The PDK used here is ASAP7 with modified .lib files: the timing, capacitance and power values were changed, while the .lef, .gds and wire RC files are unchanged. All results below are for the modified .lib, and differ from what the original PDK gives.

**src/rtl/block_interleaver.sv**
```systemverilog
// Row/column block interleaver with a ping-pong buffer.
// Each block of ROWS*COLS symbols is written row-major into one bank and
// read out column-major from the other bank, so writing block n+1
// overlaps reading block n.
// Optional build macro: BLKINT_DEINT_EN adds a 'deint' input. That input
// selects, per bank, the inverse (deinterleave) read order.
module block_interleaver #(
  parameter int unsigned DATA_W = 8,
  parameter int unsigned ROWS   = 4,
  parameter int unsigned COLS   = 8
) (
  input  logic              clk,
  input  logic              reset,
  input  logic [DATA_W-1:0] in_data,
  input  logic              in_valid,
  output logic              in_ready,
`ifdef BLKINT_DEINT_EN
  input  logic              deint,
`endif
  output logic [DATA_W-1:0] out_data,
  output logic              out_valid,
  input  logic              out_ready,
  output logic              out_last
);

  localparam int unsigned N  = ROWS * COLS;
  localparam int unsigned AW = $clog2(N);
  localparam int unsigned RW = $clog2(ROWS);
  localparam int unsigned CW = $clog2(COLS);

  localparam logic [RW-1:0] ROW_MAX = RW'(ROWS - 1);
  localparam logic [CW-1:0] COL_MAX = CW'(COLS - 1);

  // Symbol storage: two banks, one write port, one read port.
  logic [DATA_W-1:0] mem [2][N];

  // Control state and its next-state values.
  logic [1:0]        bank_full, bank_full_nxt;
  logic              wr_bank, wr_bank_nxt;
  logic              rd_bank, rd_bank_nxt;
  logic [RW-1:0]     wr_row, wr_row_nxt;
  logic [CW-1:0]     wr_col, wr_col_nxt;
  logic [RW-1:0]     rd_row, rd_row_nxt;
  logic [CW-1:0]     rd_col, rd_col_nxt;
  logic [DATA_W-1:0] out_data_nxt;
  logic              out_valid_nxt;
  logic              out_last_nxt;

  logic              wr_fire;
  logic              wr_last;
  logic              rd_load;
  logic              rd_last;
  logic              rd_colfirst;
  logic [AW-1:0]     waddr;
  logic [AW-1:0]     raddr;
  logic [DATA_W-1:0] rd_word;

`ifdef BLKINT_DEINT_EN
  // Per-bank read-order mode, captured when the bank fills.
  logic [1:0] mode, mode_nxt;
  assign rd_colfirst = mode[rd_bank];
`else
  assign rd_colfirst = 1'b0;
`endif

  assign in_ready = ~bank_full[wr_bank];
  assign wr_fire  = in_valid & in_ready;
  assign wr_last  = (wr_row == ROW_MAX) && (wr_col == COL_MAX);
  assign rd_load  = bank_full[rd_bank] & (~out_valid | out_ready);
  assign rd_last  = (rd_row == ROW_MAX) && (rd_col == COL_MAX);

  // Write address is always row-major.
  assign waddr = AW'(wr_row) * AW'(COLS) + AW'(wr_col);

  // Read address: row-major address walked column-first (interleave), or
  // column-major address walked row-first (deinterleave).
  always_comb begin
    raddr = AW'(rd_row) * AW'(COLS) + AW'(rd_col);
    if (rd_colfirst) begin
      raddr = AW'(rd_col) * AW'(ROWS) + AW'(rd_row);
    end
  end

  assign rd_word = mem[rd_bank][raddr];

  // Buffer write port; contents are intentionally not reset.
  always_ff @(posedge clk) begin
    if (wr_fire) begin
      mem[wr_bank][waddr] <= in_data;
    end
  end

  // Next-state logic for the write counters, read counters, bank flags and output register.
  always_comb begin
    bank_full_nxt = bank_full;
    wr_bank_nxt   = wr_bank;
    rd_bank_nxt   = rd_bank;
    wr_row_nxt    = wr_row;
    wr_col_nxt    = wr_col;
    rd_row_nxt    = rd_row;
    rd_col_nxt    = rd_col;
    out_data_nxt  = out_data;
    out_valid_nxt = out_valid;
    out_last_nxt  = out_last;
`ifdef BLKINT_DEINT_EN
    mode_nxt      = mode;
`endif

    // Writer: row-major fill; close the bank on its last symbol.
    if (wr_fire) begin
      if (wr_last) begin
        bank_full_nxt[wr_bank] = 1'b1;
        wr_bank_nxt            = ~wr_bank;
        wr_row_nxt             = '0;
        wr_col_nxt             = '0;
`ifdef BLKINT_DEINT_EN
        mode_nxt[wr_bank]      = deint;
`endif
      end else if (wr_col == COL_MAX) begin
        wr_col_nxt = '0;
        wr_row_nxt = wr_row + RW'(1);
      end else begin
        wr_col_nxt = wr_col + CW'(1);
      end
    end

    // Reader: load the output register whenever it is empty or being drained.
    if (rd_load) begin
      out_data_nxt  = rd_word;
      out_valid_nxt = 1'b1;
      out_last_nxt  = rd_last;
      if (rd_last) begin
        bank_full_nxt[rd_bank] = 1'b0;
        rd_bank_nxt            = ~rd_bank;
        rd_row_nxt             = '0;
        rd_col_nxt             = '0;
      end else if (rd_colfirst) begin
        if (rd_col == COL_MAX) begin
          rd_col_nxt = '0;
          rd_row_nxt = rd_row + RW'(1);
        end else begin
          rd_col_nxt = rd_col + CW'(1);
        end
      end else begin
        if (rd_row == ROW_MAX) begin
          rd_row_nxt = '0;
          rd_col_nxt = rd_col + CW'(1);
        end else begin
          rd_row_nxt = rd_row + RW'(1);
        end
      end
    end else if (out_ready) begin
      out_valid_nxt = 1'b0;
    end
  end

  // Control and output registers.
  always_ff @(posedge clk or negedge reset) begin
    if (!reset) begin
      bank_full <= '0;
      wr_bank   <= 1'b0;
      rd_bank   <= 1'b0;
      wr_row    <= '0;
      wr_col    <= '0;
      rd_row    <= '0;
      rd_col    <= '0;
      out_data  <= '0;
      out_valid <= 1'b0;
      out_last  <= 1'b0;
`ifdef BLKINT_DEINT_EN
      mode      <= '0;
`endif
    end else begin
      bank_full <= bank_full_nxt;
      wr_bank   <= wr_bank_nxt;
      rd_bank   <= rd_bank_nxt;
      wr_row    <= wr_row_nxt;
      wr_col    <= wr_col_nxt;
      rd_row    <= rd_row_nxt;
      rd_col    <= rd_col_nxt;
      out_data  <= out_data_nxt;
      out_valid <= out_valid_nxt;
      out_last  <= out_last_nxt;
`ifdef BLKINT_DEINT_EN
      mode      <= mode_nxt;
`endif
    end
  end

endmodule
```
**config.mk**
```make
export PLATFORM = asap7
export DESIGN_NAME = block_interleaver
export DESIGN_NICKNAME = d
export VERILOG_FILES = /design/src/rtl/block_interleaver.sv
export SDC_FILE = /design/constraint.sdc
export NUM_CORES = 1
export LEC_CHECK = 0
export ABC_CLOCK_PERIOD_IN_PS = 1216
export BUFFER_PORTS_ARGS = -buffer_cell BUFx2_ASAP7_75t_R
export CORE_MARGIN = 0.5
export CORE_UTILIZATION = 62
export CORNER = WC
export CTS_CLUSTER_DIAMETER = 15
export DETAILED_ROUTE_END_ITERATION = 8
export PLACE_DENSITY = 0.92
export SLEW_MARGIN = 15
export SYNTH_ARGS = -nofsm -noshare
export SYNTH_HDL_FRONTEND = slang
export SYNTH_SLANG_ARGS = --single-unit
export WC_NLDM_LIB_FILES = /design/modified/asap7sc7p5t_AO_RVT_SS_nldm_211120.lib /design/modified/asap7sc7p5t_INVBUF_RVT_SS_nldm_220122.lib /design/modified/asap7sc7p5t_OA_RVT_SS_nldm_211120.lib /design/modified/asap7sc7p5t_SIMPLE_RVT_SS_nldm_211120.lib /design/modified/asap7sc7p5t_SEQ_RVT_SS_nldm_220123.lib
```
**constraint.sdc**
```tcl
# times in ps, capacitances in fF
create_clock -name clk -period 1216 [get_ports clk]
set_clock_uncertainty 20 [all_clocks]
set_input_delay 121.6 -clock clk [delete_from_list [all_inputs] [get_ports clk]]
set_output_delay 121.6 -clock clk [all_outputs]
set_load 1 [all_outputs]
```
**asap7_excerpts/config.mk**
```make
# Excerpt of asap7/config.mk
# The design's config.mk overrides what is set with ?=.
export DONT_USE_CELLS          = *x1p*_ASAP7* *xp*_ASAP7*
export DONT_USE_CELLS          += SDF* ICG*
export IO_PLACER_H             ?= M4
export IO_PLACER_V             ?= M5
export PLACE_DENSITY ?= 0.60
export MIN_ROUTING_LAYER       ?= M2
export MIN_CLK_ROUTING_LAYER   ?= M4
export MAX_ROUTING_LAYER       ?= M7
```
**asap7_excerpts/tech.lef**
```lef
# Excerpt of asap7/lef/asap7_tech_1x_201209.lef
LAYER M1
  TYPE ROUTING ;
  DIRECTION VERTICAL ;
  PITCH 0.036 ;
  WIDTH 0.018 ;
END M1
LAYER M2
  TYPE ROUTING ;
  DIRECTION HORIZONTAL ;
  WIDTH 0.018 ;
  PITCH 0.045 0.036 ;
END M2
LAYER M3
  TYPE ROUTING ;
  DIRECTION VERTICAL ;
  PITCH 0.036 ;
  WIDTH 0.018 ;
END M3
LAYER M4
  TYPE ROUTING ;
  DIRECTION HORIZONTAL ;
  PITCH 0.048 ;
  WIDTH 0.024 ;
END M4
LAYER M5
  TYPE ROUTING ;
  DIRECTION VERTICAL ;
  PITCH 0.048 ;
  WIDTH 0.024 ;
END M5
LAYER M6
  TYPE ROUTING ;
  DIRECTION HORIZONTAL ;
  PITCH 0.064 ;
  WIDTH 0.032 ;
END M6
LAYER M7
  TYPE ROUTING ;
  DIRECTION VERTICAL ;
  PITCH 0.064 ;
  WIDTH 0.032 ;
  TYPE ROUTING ;
  DIRECTION VERTICAL ;
END M7
# Excerpt of asap7/lef/asap7sc7p5t_28_R_1x_220121a.lef
SITE asap7sc7p5t
  CLASS CORE ;
  SIZE 0.054 BY 0.270 ;
END asap7sc7p5t
```
**asap7_excerpts/setRC.tcl**
```tcl
# Excerpt of asap7/setRC.tcl
# kohm/um and fF/um, for estimates until the routed wires are extracted.
set_layer_rc -layer M2 -resistance 4.62311E-02 -capacitance 1.84542E-01
set_layer_rc -layer M3 -resistance 3.63251E-02 -capacitance 1.53955E-01
set_layer_rc -layer M4 -resistance 2.03083E-02 -capacitance 1.89434E-01
set_layer_rc -layer M5 -resistance 1.93005E-02 -capacitance 1.71593E-01
set_layer_rc -layer M6 -resistance 1.18619E-02 -capacitance 1.76146E-01
set_layer_rc -layer M7 -resistance 1.25311E-02 -capacitance 1.47030E-01
set_wire_rc -signal -resistance 3.23151E-02 -capacitance 1.73323E-01
set_wire_rc -clock -resistance 5.13971E-02 -capacitance 1.44549E-01
```
**asap7_excerpts/modified/cells.lib**
```liberty
/* Modified .lib (not the original ASAP7 values) */
/* Excerpt of the modified library that the flow read. Cells: for some kinds of gate, the type with
   the most instances after synthesis of run 1. It also covers part of the worst setup path after
   synthesis of run 1. Some of that path's arcs have their delay table, with only the index points
   near the path's slews and loads. Where several tables fit an arc's edges, the slowest sets its
   delay; tables that set no delay on this path are left out. Further tables are examples, with
   their first few index points only. Units and nominal conditions, the same in each file, are given
   once. Everything else is left out. */
/* /design/modified/asap7sc7p5t_AO_RVT_SS_nldm_211120.lib (modified) */
library (asap7sc7p5t_AO_RVT_SS_nldm_211120) {
  delay_model : table_lookup;
  capacitive_load_unit (1,ff);
  leakage_power_unit : "1pW";
  time_unit : "1ps";
  voltage_unit : "1V";
  nom_voltage : 0.63;
  lu_table_template (delay_template_7x7_x1) {
    variable_1 : input_net_transition;
    variable_2 : total_output_net_capacitance;
  }
  power_lut_template (power_template_7x7_x1) {
    variable_1 : input_transition_time;
    variable_2 : total_output_net_capacitance;
  }
  cell (AO21x1_ASAP7_75t_R) {
    area : 0.08748;
    leakage_power () {
      value : 829.696;
    }
    pin (Y) {
      direction : output;
      function : "(A1 * A2) + (B)";
      internal_power () {
        related_pin : "B";
        when : "(!A1 * !A2)";
        rise_power (power_template_7x7_x1) {
          index_1 ("5, 10, 20");
          index_2 ("0.72, 1.44");
          values ( \
            "0.144493, 0.149233", \
            "0.140307, 0.145231", \
            "0.132612, 0.136968" \
          );
        }
      }
    }
    pin (A1) {
      direction : input;
      capacitance : 0.499071;
    }
    pin (A2) {
      direction : input;
      capacitance : 0.512404;
    }
    pin (B) {
      direction : input;
      capacitance : 0.513267;
    }
  }
  cell (AOI21x1_ASAP7_75t_R) {
    area : 0.11664;
    pin (Y) {
      direction : output;
      function : "(!A1 * !B) + (!A2 * !B)";
      timing () {
        related_pin : "B";
        timing_sense : negative_unate;
        timing_type : combinational;
        when : "(A1 * !A2)";
        cell_rise (delay_template_7x7_x1) {
          index_1 ("20, 40");
          index_2 ("0.72, 1.44, 2.88, 5.76");
          values ( \
            "28.2448, 35.0756, 48.5843, 75.2492", \
            "35.6626, 44.0178, 57.6898, 84.5422" \
          );
        }
      }
    }
    pin (A1) {
      direction : input;
      capacitance : 0.998566;
    }
    pin (A2) {
      direction : input;
      capacitance : 0.858791;
    }
    pin (B) {
      direction : input;
      capacitance : 1.03436;
    }
  }
}
/* /design/modified/asap7sc7p5t_INVBUF_RVT_SS_nldm_220122.lib (modified) */
library (asap7sc7p5t_INVBUF_RVT_SS_nldm_211120) {
  lu_table_template (delay_template_7x7_x1) {
    variable_1 : input_net_transition;
    variable_2 : total_output_net_capacitance;
  }
  cell (BUFx2_ASAP7_75t_R) {
    area : 0.0729;
    leakage_power () {
      value : 1169.26;
    }
    pin (Y) {
      direction : output;
      function : "A";
    }
    pin (A) {
      direction : input;
      capacitance : 0.72936;
    }
  }
  cell (BUFx3_ASAP7_75t_R) {
    area : 0.08748;
    pin (Y) {
      direction : output;
      function : "A";
      timing () {
        related_pin : "A";
        timing_sense : positive_unate;
        timing_type : combinational;
        cell_fall (delay_template_7x7_x1) {
          index_1 ("20, 40, 80, 160");
          index_2 ("2.88, 5.76, 11.52, 23.04");
          values ( \
            "59.5878, 69.6521, 87.4534, 121.193", \
            "71.9179, 82.0201, 99.814, 133.313", \
            "91.3507, 101.895, 120.087, 153.782", \
            "116.631, 128.187, 146.86, 181.069" \
          );
        }
      }
    }
    pin (A) {
      direction : input;
      capacitance : 0.846298;
    }
  }
  cell (INVx1_ASAP7_75t_R) {
    area : 0.04374;
    leakage_power () {
      value : 445.51;
    }
    pin (Y) {
      direction : output;
      function : "!A";
    }
    pin (A) {
      direction : input;
      capacitance : 0.821848;
    }
  }
  cell (INVx2_ASAP7_75t_R) {
    area : 0.05832;
    pin (Y) {
      direction : output;
      function : "!A";
      timing () {
        related_pin : "A";
        timing_sense : negative_unate;
        timing_type : combinational;
        cell_rise (delay_template_7x7_x1) {
          index_1 ("80, 160");
          index_2 ("5.76, 11.52");
          values ( \
            "84.9485, 120.989", \
            "114.101, 164.882" \
          );
        }
      }
    }
    pin (A) {
      direction : input;
      capacitance : 1.57529;
    }
  }
}
/* /design/modified/asap7sc7p5t_OA_RVT_SS_nldm_211120.lib (modified) */
library (asap7sc7p5t_OA_RVT_SS_nldm_211120) {
  lu_table_template (delay_template_7x7_x1) {
    variable_1 : input_net_transition;
    variable_2 : total_output_net_capacitance;
  }
  cell (OA211x2_ASAP7_75t_R) {
    area : 0.11664;
    leakage_power () {
      value : 1885.56;
    }
    pin (Y) {
      direction : output;
      function : "(A1 * B * C) + (A2 * B * C)";
    }
    pin (A1) {
      direction : input;
      capacitance : 0.50682;
    }
    pin (A2) {
      direction : input;
      capacitance : 0.539171;
    }
    pin (B) {
      direction : input;
      capacitance : 0.408735;
    }
    pin (C) {
      direction : input;
      capacitance : 0.420175;
    }
  }
  cell (OAI21x1_ASAP7_75t_R) {
    area : 0.11664;
    pin (Y) {
      direction : output;
      function : "(!A1 * !A2) + (!B)";
      timing () {
        related_pin : "B";
        timing_sense : negative_unate;
        timing_type : combinational;
        when : "(!A1 * A2)";
        cell_fall (delay_template_7x7_x1) {
          index_1 ("20, 40, 80");
          index_2 ("2.88, 5.76, 11.52");
          values ( \
            "47.3233, 70.3887, 116.295", \
            "59.9108, 83.1349, 128.627", \
            "79.5566, 107.951, 154.347" \
          );
        }
      }
    }
    pin (A1) {
      direction : input;
      capacitance : 1.15163;
    }
    pin (A2) {
      direction : input;
      capacitance : 0.979291;
    }
    pin (B) {
      direction : input;
      capacitance : 1.30767;
    }
  }
}
/* /design/modified/asap7sc7p5t_SIMPLE_RVT_SS_nldm_211120.lib (modified) */
library (asap7sc7p5t_SIMPLE_RVT_SS_nldm_211120) {
  lu_table_template (delay_template_7x7_x1) {
    variable_1 : input_net_transition;
    variable_2 : total_output_net_capacitance;
  }
  power_lut_template (power_template_7x7_x1) {
    variable_1 : input_transition_time;
    variable_2 : total_output_net_capacitance;
  }
  cell (AND2x2_ASAP7_75t_R) {
    area : 0.08748;
    leakage_power () {
      value : 1422.83;
    }
    pin (Y) {
      direction : output;
      function : "(A * B)";
    }
    pin (A) {
      direction : input;
      capacitance : 0.487771;
    }
    pin (B) {
      direction : input;
      capacitance : 0.534523;
    }
  }
  cell (AND4x1_ASAP7_75t_R) {
    area : 0.10206;
    pin (Y) {
      direction : output;
      function : "(A * B * C * D)";
      timing () {
        related_pin : "C";
        timing_sense : positive_unate;
        timing_type : combinational;
        cell_rise (delay_template_7x7_x1) {
          index_1 ("80, 160, 320");
          index_2 ("0.72, 1.44");
          values ( \
            "106.372, 118.901", \
            "126.334, 139.341", \
            "156.506, 170.567" \
          );
        }
      }
    }
    pin (A) {
      direction : input;
      capacitance : 0.602836;
    }
    pin (B) {
      direction : input;
      capacitance : 0.556926;
    }
    pin (C) {
      direction : input;
      capacitance : 0.552967;
    }
    pin (D) {
      direction : input;
      capacitance : 0.573864;
    }
  }
  cell (NAND2x1_ASAP7_75t_R) {
    area : 0.08748;
    leakage_power () {
      value : 703.731;
    }
    pin (Y) {
      direction : output;
      function : "(!A) + (!B)";
      timing () {
        related_pin : "A";
        timing_sense : negative_unate;
        timing_type : combinational;
        cell_rise (delay_template_7x7_x1) {
          index_1 ("5, 10, 20");
          index_2 ("0.72, 1.44, 2.88");
          values ( \
            "23.5501, 31.0175, 45.6376", \
            "26.1369, 33.6684, 48.3492", \
            "31.7026, 39.1884, 53.8698" \
          );
        }
      }
    }
    pin (A) {
      direction : input;
      capacitance : 1.02664;
    }
    pin (B) {
      direction : input;
      capacitance : 1.02613;
    }
  }
  cell (NOR2x1_ASAP7_75t_R) {
    area : 0.08748;
    leakage_power () {
      value : 1041.45;
    }
    pin (Y) {
      direction : output;
      function : "(!A * !B)";
      timing () {
        related_pin : "A";
        timing_sense : negative_unate;
        timing_type : combinational;
        cell_rise (delay_template_7x7_x1) {
          index_1 ("5, 10");
          index_2 ("0.72, 1.44, 2.88");
          values ( \
            "15.6181, 20.8262, 31.1287", \
            "17.446, 22.6928, 33.0376" \
          );
        }
      }
      internal_power () {
        related_pin : "B";
        rise_power (power_template_7x7_x1) {
          index_1 ("5, 10");
          index_2 ("0.72, 1.44");
          values ( \
            "0.343801, 0.348804", \
            "0.334583, 0.340585" \
          );
        }
      }
    }
    pin (A) {
      direction : input;
      capacitance : 0.968411;
    }
    pin (B) {
      direction : input;
      capacitance : 0.984324;
    }
  }
  cell (OR2x2_ASAP7_75t_R) {
    area : 0.08748;
    leakage_power () {
      value : 1968.6;
    }
    pin (Y) {
      direction : output;
      function : "(A) + (B)";
      timing () {
        related_pin : "A";
        timing_sense : positive_unate;
        timing_type : combinational;
        cell_rise (delay_template_7x7_x1) {
          index_1 ("5, 10, 20");
          index_2 ("1.44, 2.88, 5.76");
          values ( \
            "43.9978, 52.9474, 69.1453", \
            "47.1739, 56.115, 72.3639", \
            "53.1919, 62.1099, 78.3198" \
          );
        }
      }
    }
    pin (A) {
      direction : input;
      capacitance : 0.454113;
    }
    pin (B) {
      direction : input;
      capacitance : 0.467348;
    }
  }
  cell (TIEHIx1_ASAP7_75t_R) {
    area : 0.04374;
    leakage_power () {
      value : 0.665827;
    }
    pin (H) {
      direction : output;
      function : "1";
    }
  }
  cell (XNOR2x2_ASAP7_75t_R) {
    area : 0.16038;
    leakage_power () {
      value : 2197.57;
    }
    pin (Y) {
      direction : output;
      function : "(A * B) + (!A * !B)";
      timing () {
        related_pin : "B";
        timing_sense : positive_unate;
        timing_type : combinational;
        when : "A";
        cell_rise (delay_template_7x7_x1) {
          index_1 ("40, 80, 160");
          index_2 ("1.44, 2.88");
          values ( \
            "83.7825, 95.049", \
            "104.82, 116.343", \
            "133.722, 145.808" \
          );
        }
      }
    }
    pin (A) {
      direction : input;
      capacitance : 0.929257;
    }
    pin (B) {
      direction : input;
      capacitance : 0.884555;
    }
  }
}
/* /design/modified/asap7sc7p5t_SEQ_RVT_SS_nldm_220123.lib (modified) */
library (asap7sc7p5t_SEQ_RVT_SS_nldm_220123) {
  lu_table_template (delay_template_7x7) {
    variable_1 : input_net_transition;
    variable_2 : total_output_net_capacitance;
  }
  power_lut_template (passive_power_template_7x1) {
    variable_1 : input_transition_time;
  }
  cell (DFFASRHQNx1_ASAP7_75t_R) {
    area : 0.37908;
    pin (QN) {
      direction : output;
      function : "IQN";
      timing () {
        related_pin : "CLK";
        timing_sense : non_unate;
        timing_type : rising_edge;
        cell_fall (delay_template_7x7) {
          index_1 ("5, 10");
          index_2 ("2.88, 5.76, 11.52");
          values ( \
            "191.165, 228.977, 289.082", \
            "194.58, 232.366, 292.538" \
          );
        }
      }
    }
    pin (CLK) {
      direction : input;
      capacitance : 0.455681;
    }
    pin (D) {
      direction : input;
      capacitance : 0.554202;
    }
    pin (RESETN) {
      direction : input;
      capacitance : 0.739226;
    }
    pin (SETN) {
      direction : input;
      capacitance : 1.07773;
    }
    ff (IQN,IQNN) {
      clear : "!SETN";
      clocked_on : "CLK";
      next_state : "!D";
      preset : "!RESETN";
    }
  }
  cell (DFFHQNx1_ASAP7_75t_R) {
    area : 0.2916;
    leakage_power () {
      value : 2014.87;
    }
    pin (QN) {
      direction : output;
      function : "IQN";
    }
    pin (CLK) {
      direction : input;
      capacitance : 0.46897;
      internal_power () {
        when : "(!D * !QN)";
        fall_power (passive_power_template_7x1) {
          index_1 ("5, 10, 20");
          values ( \
            "0.834909, 0.831018, 0.823439" \
          );
        }
      }
    }
    pin (D) {
      direction : input;
      capacitance : 0.550962;
    }
    ff (IQN,IQNN) {
      clocked_on : "CLK";
      next_state : "!D";
    }
  }
}
```
The following results are with the modified .lib, not the original.
# Word level (Yosys, flattened, before mapping)
# Memories as Yosys holds them, arrays and structs flattened.
# Index checks and enable logic that the tools add are counted.
# word_totals
regBits	24
ramBits	512
inputBits	12
memories	1
# mem_list
memory	words	word_bits	read_ports	rd_clocked_by_memory_dff	wr	line_no	text
mem	2	256	1	0	1	35	logic [DATA_W-1:0] mem [2][N];
# op_classes
n_addsub	6
magnitude_cmp	7
n_eq_ne	4
n_mux	29
bitwise	12
n_reduce_logical	12
# op_table
op	count
$mux W256	1
$bmux W8 S5	1
$demux W8 S5	1
$mux W8	3
$mux W2	8
$ge A6 B6 Y1 const B	2
$mux W3	4
$not A5 Y6	2
$add A5 B3 Y5	2
$mux W1	9
$reduce_and A2 Y1	4
$add A3 B1 Y3 const B	2
$eq A3 B3 Y1 const B	2
$lt A6 B1 Y1 const B	1
$reduce_bool A2 Y1	3
$logic_and A1 B1 Y1	5
$add A2 B1 Y2 const B	2
$eq A2 B2 Y1 const B	2
$lt A1 B2 Y1 const B	2
$not A1 Y1	4
$and A1 B1 Y1	2
$and A2 B2 Y2	1
$demux W1 S1	2
$ge A1 B1 Y1 const B	2
3 further kinds	3

# Depth between registers and ports, before layout
# Gate-level depths: netlist of run 1.
# depth
word_depth	10
ltp_mapped	10

# Worst setup path before layout of run 1
# No wires, ideal clock.
# synth_path
kind	register -> register
startpoint	register rd_bank
endpoint	register rd_col[2]
t_arrival_ps	938.0
t_required_ps	1123.9
path_slack_ps	186.0
stages_incl_launch_ff	9
synth_period_minus_slack_ps	1030.0
path_cell_list	DFFASRHQNx1 BUFx6f BUFx3 AND2x2 AOI21x1 OAI21x1 INVx2 AND4x1 XNOR2x2
# synth_via
elab_chain_len	4
# synth_rtl
element	line_no	text
start, declared	40	logic rd_bank, rd_bank_nxt;
start signal, assigned	176	rd_bank <= rd_bank_nxt;
$mux W1 (implied by the code) (2 in a row)	69	assign rd_load = bank_full[rd_bank] & (~out_valid | out_ready);
$and A1 B1 Y1	69	
$reduce_and A2 Y1 (no source line)	-	
end signal, assigned	180	rd_col <= rd_col_nxt;
end, declared	44	logic [CW-1:0] rd_col, rd_col_nxt;
# Every way passes these cells. The select of a mux whose other input is x is not followed.
# A chain may end at the register's enable or synchronous reset.

# Final worst setup path of run 1
# layout_path
startpoint	register rd_col[0]
endpoint	register out_data[5]
# layout_via
elab_chain_len	5
# layout_rtl
element	line_no	text
$add A5 B3 Y5	78	raddr = AW'(rd_row) * AW'(COLS) + AW'(rd_col);
$not A5 Y6 (implied by the code)	84	assign rd_word = mem[rd_bank][raddr];
$bmux W8 S5	84	
$mux W8 (implied by the code) (2 in a row)	84	
end signal, assigned	181	out_data <= out_data_nxt;
end, declared	20	output logic [DATA_W-1:0] out_data,
# Every way passes these cells. The select of a mux whose other input is x is not followed.

# Use of the excerpt's cells after synthesis of run 1
# synth_cell_usage
lib_cell	count	total_area_um2
DFFHQNx1	512	149.299
AO21x1	469	41.028
NOR2x1	371	32.455
NAND2x1	304	26.594
BUFx2	189	13.778
INVx1	167	7.305
OA211x2	152	17.729
AND2x2	112	9.798
BUFx3	37	3.237
OAI21x1	35	4.082
OR2x2	35	3.062
DFFASRHQNx1	24	9.098
AND4x1	11	1.123
XNOR2x2	7	1.123
INVx2	5	0.292
AOI21x1	3	0.350
TIEHIx1	1	0.044
other types (20)	370	41.582
total	2804	361.978

# Cell delays on the worst setup path before layout of run 1
# No wires, ideal clock.
# synth_launch
kind	register -> register
launch_clk_at_ps	0.0
# synth_arcs
lib_cell	pins	edges	input_transition_ps	output_load_fF	cell_delay_ps
DFFASRHQNx1	CLK->QN	rise->fall	0.0	5.37	220.5
BUFx6f	A->Y	fall->fall	153.4	7.37	113.7
BUFx3	A->Y	fall->fall	45.9	8.91	94.7
AND2x2	A->Y	fall->fall	65.8	1.03	91.6
AOI21x1	B->Y	fall->rise	34.8	1.82	45.3
OAI21x1	B->Y	rise->fall	76.6	3.17	80.7
INVx2	A->Y	fall->rise	92.6	5.94	90.7
AND4x1	C->Y	rise->rise	110.7	0.88	116.9
XNOR2x2	B->Y	rise->rise	53.3	0.55	83.8
# synth_capture
t_arrival_ps	938.0
t_required_ps	1123.9
path_slack_ps	186.0

The following results are with the modified .lib, not the original.
==> impl_metrics.csv, run 1 <==
group,metric,value,unit
status,status,"completed",
worst_hold_path,min_path_type,"in2reg",
setup_path,end_kind,"flip-flop",
grt,grt_pass1_vias,22203,
timing,maxSlewHeadroom,15.2,%
placement,pre_cts_slack,128,ps
power,ir_drop,2.62,mV
setup_path,path_cells,"BUFx6f, BUFx5, BUFx10, BUFx10, NAND2x1, OA211x2, OA21x2, OR3x1, OA211x2, OA22x2",
floorplan,die_h,25.2,µm
setup_path,ff2ff_path_depth,10,
drt,drt_iter0_markers,749,
yosys,syn_area,362,µm²
power,power_density,6230,mW/mm²
layout,final_nets,2770,
setup_path,r2r-end,"out_data[5]",
cts,path_clk_slew,59,ps
yosys,synthAdderAreaFrac,0,%
run,max_cap_viol_count,0,
cts,root_buffer,"BUFx8",
floorplan,ios,23,
timing,rsz0062_at_grt,"false",
placement,gp_congestion,0.602,
yosys,ys_seq_area_share,43.8,%
layout,layout_commonest_cell,"DFFHQNx1",
timing,fmax,0.844,GHz
drt,wl_per_cell,2.54,µm
timing,setup-tns-final,0,ps
drt,route.detailed.drc,0,
drt,ant_nets,0,
cts,cts_setup_buffers,0,
floorplan,rows,89,
yosys,ys.warnings.count,1,
setup_path,critPathKind,"reg2reg",
yosys,synthXorXnorAreaFrac,0.310,%
setup_path,start_kind,"flip-flop",
yosys,syn-instance-count,2804,
drt,drt-m2-wl,2420,µm
timing,hold_violations,0,
timing,post-route-period-util,97.4,%
worst_hold_path,min_from,"out_ready",
yosys,yosys.area_share.simple,23.6,%
power,power.total,2.32,mW
drt,routed_wl,7510,µm
grt,grt_max_degree,82,
setup_path,cp.arrival,1440,ps
yosys,ys_ff_latch,536,
layout,n_fill_cell,2510,
layout,final_util,64.3,%
drt,dr.pass1.iters,4,
timing,setup_viol,0,
setup_path,crit_fanout,22,
timing,post-route-min-period,1185,ps
floorplan,core_area,579,µm²
yosys,ys_types,37,
setup_path,crit_path_end,"out_data[5]",
grt,grt.total_usage,13.9,%
layout,post_route_cells_drive_above_1_share,25.5,%
layout,multi_input_area,177,µm²
timing,finalMaxSlewViolations,0,
setup_path,cpMaxStageDelayCell,"DFFASRHQNx1",
setup_path,r2r_setup_slack,31,ps
timing,worst-slew-pin-transition,271,ps
cts,cts_htree_levels,1,
setup_path,r2r-start,"rd_col[0]",
cts,clock_latency,306,ps
yosys,synth_comb_area_leader,"compound AO/OA/AOI/OAI gates",
floorplan,dieArea,633,µm²
setup_path,slowest_delay,205,ps
placement,placed_area,359,µm²
layout,diodes,0,
floorplan,start_util,62.5,%
placement,portBuffers,22,
layout,area_delta_synth_final,2.75,%
cts,cts_tree,"built",
setup_path,crit_start,"rd_col[0]",
layout,ff_latch_area,158,µm²
timing,setup_ws,31.4,ps
layout,design_area,372,µm²
power,p_leak,2970,nW
layout,fin_cells,2952,
grt,grt_pass1_wl,11600,µm
layout,mostFrequentLayoutCells,"DFFHQNx1, AO21x1, NOR2x1, NAND2x1, INVx1",
drt,m4_length,1080,µm
timing,hold_slack,5.91,ps
yosys,avgSynthCellArea,0.129,µm²
floorplan,fp.dieW,25.2,µm
placement,placed_cells,2867,
cts,cts_buffer_depth,3,
cts,numCtsBuffers,22,
grt,grt-ovfl-total,0,
setup_path,cp.required,1471,ps
drt,viasPerCell,8.35,
cts,cts_sinks,536,
drt,via_count,24663,
drt,wl_m3,3870,µm
yosys,synth_compound_area_share,25.0,%
placement,dp_hpwl,4800,µm
cell families after synthesis:
| logic type | count (synthesis) |
|---|---|
| AO/OA/AOI/OAI | 891 |
| XOR/XNOR | 7 |
| buffers and inverters | 412 |
| flip-flops | 536 |
| other | 1 |
| AND/OR/NAND/NOR | 957 |
report_power, final:
group	switching [mW]	internal, mW
Combinational	0.342	0.532
Clock	0.146	0.131
Sequential	0.0775	1.09
Total	0.565	1.75
how the worst min path moves through the flow:
stage	cells past startpoint	slack (ps)	endpoint
final	6	6	out_valid
after global routing	3	5	mem[1][205]
after CTS	6	3	out_valid
after detailed placement	1	104	out_valid
after global placement	1	103	out_valid
after floorplan	0	50	bank_full[0]
critical path, delay by kind of cell (launching register included):
kind                   cells  cell delay [ps]
AOI/OAI and AO/OA          4              392
and+or+nand+nor            2              135
buffers and inverters      4              397
DFF                        1              205
Yosys cell counts (all sizes together):
master,n,share of area (%)
DFFHQN,512,41
AO21,477,12
NOR2,372,9.0
NAND2,306,7.4
BUF,240,5.3
INV,172,2.1
OA211,152,4.9
OA21,150,4.2
AND2,117,2.9
AND3,62,1.5
OAI21,35,1.1
OR2,35,0.85
AOI22,34,1.4
OR3,28,0.68
DFFASRHQN,24,2.5
OA33,16,0.64
OR4,16,0.45
AND4,11,0.31
AO222,8,0.39
AO33,8,0.32
OA22,8,0.32
XNOR2,7,0.31
OR5,5,0.16
AND5,4,0.27
AOI21,3,0.097
NAND3,1,0.044
TIEHI,1,0.012
flip-flops by register name, indices dropped and copies added (netlist names):
name	flops
mem	512
out_data	8
rd_col	3
wr_col	3
bank_full	2
rd_row	2
wr_row	2
out_last	1
out_valid	1
rd_bank	1
wr_bank	1
metal layers:
metal,vias to the layer above,share of wire (%),global-route usage [%]
M1,9250,-,-
M2,13365,32,32.3
M3,1900,51,30.5
M4,146,14,2.69
M5,2,1.9,1.74
M6,0,0,0
M7,-,0,0
layout make-up:
cell class | count | share of cell area [%]
Clock buffer | 33 | 2.20
Sequential cell | 536 | 42.6
Tie cell | 24 | 0.282
Tap cell | 178 | 1.40
Inverter | 172 | 2.08
Timing Repair Buffer | 147 | 3.64
Clock inverter | 7 | 0.220
Multi-Input combinational cell | 1855 | 47.6
timing repair:
action / in CTS / in global routing
endpoints found under the hold margin: 316 / 7
hold buffers: 34 / 3
setup endpoints to repair: 0 / 4
No activity file was read; power rests on OpenSTA's default activity.
==> run 2, diff against run 1 <==
--- a/config.mk
+++ b/config.mk
@@ -8,11 +8,11 @@
 export ABC_CLOCK_PERIOD_IN_PS = 1216
 export BUFFER_PORTS_ARGS = -buffer_cell BUFx2_ASAP7_75t_R
 export CORE_MARGIN = 0.5
-export CORE_UTILIZATION = 62
+export CORE_UTILIZATION = 35
 export CORNER = WC
 export CTS_CLUSTER_DIAMETER = 15
 export DETAILED_ROUTE_END_ITERATION = 8
-export PLACE_DENSITY = 0.92
+export PLACE_DENSITY = 0.63
 export SLEW_MARGIN = 15
 export SYNTH_ARGS = -nofsm -noshare
 export SYNTH_HDL_FRONTEND = slang
==> constraint.sdc (replaced) <==
# times in ps, capacitances in fF
create_clock -name clk -period 1216 [get_ports clk]
set_clock_uncertainty 20 [all_clocks]
set_input_delay 121.6 -clock clk [delete_from_list [all_inputs] [get_ports clk]]
set_output_delay 121.6 -clock clk [all_outputs]
set_load 5 [all_outputs]
The following results are with the modified .lib, not the original.
==> impl_metrics.csv, run 2 (same netlist as run 1, synthesis figures left out) <==
group,metric,value,unit
power,p_leak,2990,nW
timing,fmax,0.848,GHz
run,max_cap_viol_count,0,
timing,setup-tns-final,0,ps
layout,post_route_cells_drive_above_1_share,25.7,%
power,power_density,6220,mW/mm²
layout,layout_commonest_cell,"DFFHQNx1",
layout,diodes,0,
timing,post-route-period-util,97.0,%
setup_path,cp.arrival,1394,ps
setup_path,worstPathBufferInverterCount,3,
floorplan,rows,118,
layout,mostFrequentLayoutCells,"DFFHQNx1, AO21x1, NOR2x1, NAND2x1, INVx1",
floorplan,start_util,35.4,%
drt,via_count,24191,
drt,routed_wl,8240,µm
placement,gp_congestion,0.575,
timing,hold_violations,0,
floorplan,die_h,33.2,µm
grt,grt_pass1_vias,20326,
floorplan,dieArea,0.00110,mm²
setup_path,start_kind,"flip-flop",
cts,cts_tree,"built",
setup_path,crit_fanout,8,
placement,portBuffers,22,
floorplan,ios,23,
cts,numCtsBuffers,24,
drt,route.detailed.drc,0,
setup_path,cpMostUsedCell,"BUFx3",
cts,cts_buffer_depth,3,
placement,placed_area,362,µm²
setup_path,path_cells,"AND2x2, AO21x1, AND3x4, BUFx3, AND5x2, BUFx3, BUFx3, NAND2x2, OAI21x1",
drt,ant_nets,0,
layout,final_nets,2776,
setup_path,cp_top_family,"simple AND/OR/NAND/NOR gates",
setup_path,cpMaxStageDelayCell,"DFFASRHQNx1",
timing,maxSlewHeadroom,18.4,%
cts,cts_htree_levels,1,
timing,finalMaxSlewViolations,0,
layout,area_delta_synth_final,3.84,%
grt,grt.total_usage,8.70,%
timing,post-route-min-period,1179,ps
layout,largest_reg_flops,512,
cts,cts_sinks,536,
layout,top_register,"mem",
worst_hold_path,min_path_type,"in2reg",
timing,setup_viol,0,
floorplan,fp.dieW,33.2,µm
drt,viasPerCell,7.86,
grt,grt_pass1_wl,12100,µm
setup_path,end_kind,"flip-flop",
cts,root_buffer,"BUFx8",
cts,clock_latency,311,ps
floorplan,core_area,0.00102,mm²
setup_path,r2r_setup_slack,37,ps
timing,worst-slew-pin-transition,261,ps
placement,dp_hpwl,5030,µm
power,ir_drop,2.18,mV
setup_path,critPathKind,"reg2reg",
layout,top_regs,"mem: 512 flops, out_data: 8 flops",
setup_path,slowest_delay,232,ps
grt,grt-ovfl-total,0,
timing,rsz0062_at_grt,"false",
layout,design_area,376,µm²
drt,wl_per_cell,2.68,µm
cts,path_clk_slew,58,ps
drt,dr.pass1.iters,4,
power,power.total,2.34,mW
grt,grt_max_degree,68,
drt,drt_iter0_markers,543,
setup_path,cp.required,1431,ps
status,status,"completed",
[run 2: cell count changes in the layout (fill, tap and decap cells not counted), sizes merged]
| cell | before | now |
|---|---|---|
| CKINVDC | 1 | 0 |
| BUF | 180 | 188 |
| INV | 178 | 177 |
[run 2: layer usage]
metal  GRT usage (%)  up-vias  wire, µm
M5             0.827        0        85
M3              17.3     1164      3910
M7                 0        -         0
M2              22.7    13695      3530
M1                 -     9262         -
M4              1.41       70       706
M6                 0        0         0
[run 2: stage by stage]
step                hold slack (ps)  worst slack, ps  util [%]  instances
finish                         10.8             36.5      36.8       3076
global route                   1.63             17.4      36.8       3076
CTS                            3.58             70.1      36.7       3068
detailed placement             98.6             85.9      35.5       2989
global placement               99.3             89.0      35.4       2983
floorplan                      49.6              174         -       2827
[run 2: path summary, 6_finish.rpt]
check / cells past startpoint / from / endpoint
max: 9 / bank_full[0] / mem[0][196]
min: 4 / in_data[7] / mem[1][255]
max reg2reg: 9 / bank_full[0] / mem[0][196]
min reg2reg: 1 / mem[0][195] / mem[0][195]
max in group asynchronous: 9 / reset / out_data[0]
min in group asynchronous: 7 / reset / wr_col[2]
[run 2: report_power, final]
group          leakage [nW]  switching [mW]  internal (mW)
combinational          1750           0.353          0.530
sequential             1110          0.0751           1.09
clock                   121           0.150          0.140
total                  2990           0.579           1.76
[run 2: worst register-to-register path: stages, from the launching register on]
cell         delay [ps]
DFFASRHQNx1         232
AND2x2              108
AO21x1               94
AND3x4              137
BUFx3                96
AND5x2              147
BUFx3               101
BUFx3               107
NAND2x2              37
OAI21x1              33
[run 2: repair_timing]
action	in CTS	in global routing
hold endpoints to repair	308	1
setup buffers	0	3
endpoints found under the setup margin	0	4
hold buffers	37	1
[run 2: area by class of cell]
type / instances / area, µm²
fill: 4801 / 646
multi-input combinational: 1855 / 177
clock inverter: 5 / 0.481
sequential: 536 / 158
inverter: 172 / 7.76
clock buffer: 37 / 8.89
tap: 296 / 8.63
tie: 24 / 1.05
timing repair buffer: 151 / 13.6
==> run 3, diff against run 2 <==
==> constraint.sdc (replaced) <==
# times in ps, capacitances in fF
create_clock -name clk -period 1216 [get_ports clk]
set_clock_uncertainty 20 [all_clocks]
set_input_delay 121.6 -clock clk [delete_from_list [all_inputs] [get_ports clk]]
set_output_delay 121.6 -clock clk [all_outputs]
set_load 0.5 [all_outputs]
The following results are with the modified .lib, not the original.
==> impl_metrics.csv, run 3 (same netlist as run 1, synthesis figures left out) <==
group,metric,value,unit
layout,largest_reg_flops,512,
cts,root_buffer,"BUFx8",
timing,worst-slew-pin-transition,262,ps
power,p_leak,2980,nW
power,switching_share,24.5,%
placement,gp_congestion,0.559,
cts,cts_sinks,536,
drt,wl_per_cell,2.63,µm
drt,via_count,23973,
layout,final_util,36.8,%
timing,post-route-period-util,97.3,%
floorplan,start_util,35.4,%
floorplan,fp.dieW,33.2,µm
placement,dp_hpwl,4940,µm
run,max_cap_viol_count,0,
setup_path,worstPathBufferInverterCount,4,
setup_path,crit_fanout,8,
cts,cts_htree_levels,1,
power,power_density,6180,mW/mm²
timing,rsz0062_at_grt,"false",
cts,clock_latency,308,ps
power,ir_drop,1.88,mV
timing,hold_slack,10.5,ps
power,p_int,1.75,mW
layout,top_regs,"mem: 512 flops, out_data: 8 flops",
power,clkPwrFrac,12.0,%
timing,post-route-min-period,1183,ps
setup_path,end_kind,"flip-flop",
layout,layout_commonest_cell,"DFFHQNx1",
timing,fmax,0.845,GHz
timing,hold_violations,0,
power,power_frac_comb,37.9,%
power,switchingPower,0.570,mW
status,status,"completed",
grt,grt_max_degree,65,
layout,post_route_cells_drive_above_1_share,25.7,%
layout,mostFrequentLayoutCells,"DFFHQNx1, AO21x1, NOR2x1, NAND2x1, INVx1",
grt,grt_pass1_wl,12000,µm
grt,grt_pass1_vias,20359,
cts,numCtsBuffers,23,
floorplan,ios,23,
cts,cts_buffer_depth,3,
setup_path,path_cells,"INVx2, AO21x1, AND3x4, BUFx3, AND5x2, BUFx3, BUFx3, NAND2x2, OAI21x1",
worst_hold_path,min_path_type,"in2reg",
layout,area_delta_synth_final,3.77,%
setup_path,start_kind,"flip-flop",
floorplan,dieArea,0.00110,mm²
setup_path,cp_top_family,"buffers and inverters",
setup_path,cpMaxStageDelayCell,"DFFASRHQNx1",
grt,grt-ovfl-total,0,
layout,top_register,"mem",
setup_path,cp.required,1444,ps
floorplan,die_h,33.2,µm
power,power_frac_seq,50.0,%
timing,setup-tns-final,0,ps
drt,ant_nets,0,
layout,multi_input_area,177,µm²
timing,maxSlewHeadroom,18.1,%
cts,cts_tree,"built",
drt,viasPerCell,7.80,
grt,grt.total_usage,8.58,%
floorplan,rows,118,
placement,portBuffers,22,
layout,n_fill_cell,4756,
drt,drt_iter0_markers,421,
setup_path,critPathKind,"reg2reg",
floorplan,core_area,0.00102,mm²
layout,ff_latch_area,158,µm²
drt,routed_wl,8090,µm
layout,final_nets,2775,
setup_path,slowest_delay,244,ps
drt,dr.pass1.iters,5,
setup_path,cp.arrival,1411,ps
cts,path_clk_slew,59,ps
setup_path,cpMostUsedCell,"BUFx3",
timing,finalMaxSlewViolations,0,
timing,setup_viol,0,
drt,route.detailed.drc,0,
placement,pre_cts_slack,99.9,ps
timing,setup_ws,32.7,ps
layout,diodes,0,
-- run 3: power groups by stage --
stage / Clock [mW] / Sequential [mW] / Combinational [mW]
6_report: 0.279 / 1.16 / 0.881
5_1_grt: 0.291 / 1.17 / 0.910
4_1_cts: 0.280 / 1.16 / 0.874
3_5_place_dp: 0 / 1.20 / 0.869
3_3_place_gp: 0 / 1.20 / 0.866
2_1_floorplan: 0 / 1.19 / 0.771
-- run 3: path summary, 6_finish.rpt --
| path | end | cells after the start | slack (ps) | from |
|---|---|---|---|---|
| max | mem[0][196] | 9 | 33 | wr_bank |
| min in group asynchronous | wr_col[0] | 7 | 71 | reset |
| min reg2reg | mem[0][196] | 1 | 139 | mem[0][196] |
| max in group asynchronous | bank_full[0] | 7 | 947 | reset |
| max reg2reg | mem[0][196] | 9 | 33 | wr_bank |
| min | rd_row[0] | 4 | 10 | out_ready |
-- run 3: stage by stage --
| step | power [mW] | instance area [µm²] | instances |
|---|---|---|---|
| after floorplan | 1.96 | 363 | 2827 |
| after global placement | 2.06 | 362 | 2984 |
| after detailed placement | 2.07 | 363 | 2988 |
| after CTS | 2.32 | 375 | 3066 |
| after global routing | 2.37 | 376 | 3074 |
| final | 2.32 | 376 | 3074 |
-- run 3: area by class of cell --
type | count | share of cell area [%]
multi-input combinational | 1855 | 47.1
sequential | 536 | 42.2
tie | 24 | 0.279
inverter | 172 | 2.06
timing repair buffer | 151 | 3.73
tap | 296 | 2.30
clock inverter | 6 | 0.136
clock buffer | 34 | 2.19
-- run 3: layer usage --
layer	wire [µm]	up-vias	GRT usage, %
M1	-	9259	-
M2	3530	13536	22.9
M3	3830	1121	17.1
M4	653	57	0.842
M5	73	0	0.737
M6	0	0	0
M7	0	-	0
-- run 3: tightest hold or removal path, cell delays in order --
cell	delay, ps
BUFx2	35
BUFx2	67
OAI21x1	71
XNOR2x2	96
-- run 3: timing repair --
action                     CTS  global route
setup buffers                0             2
setup endpoints to repair    0             4
hold buffers                38             0
hold endpoints to repair   320             0
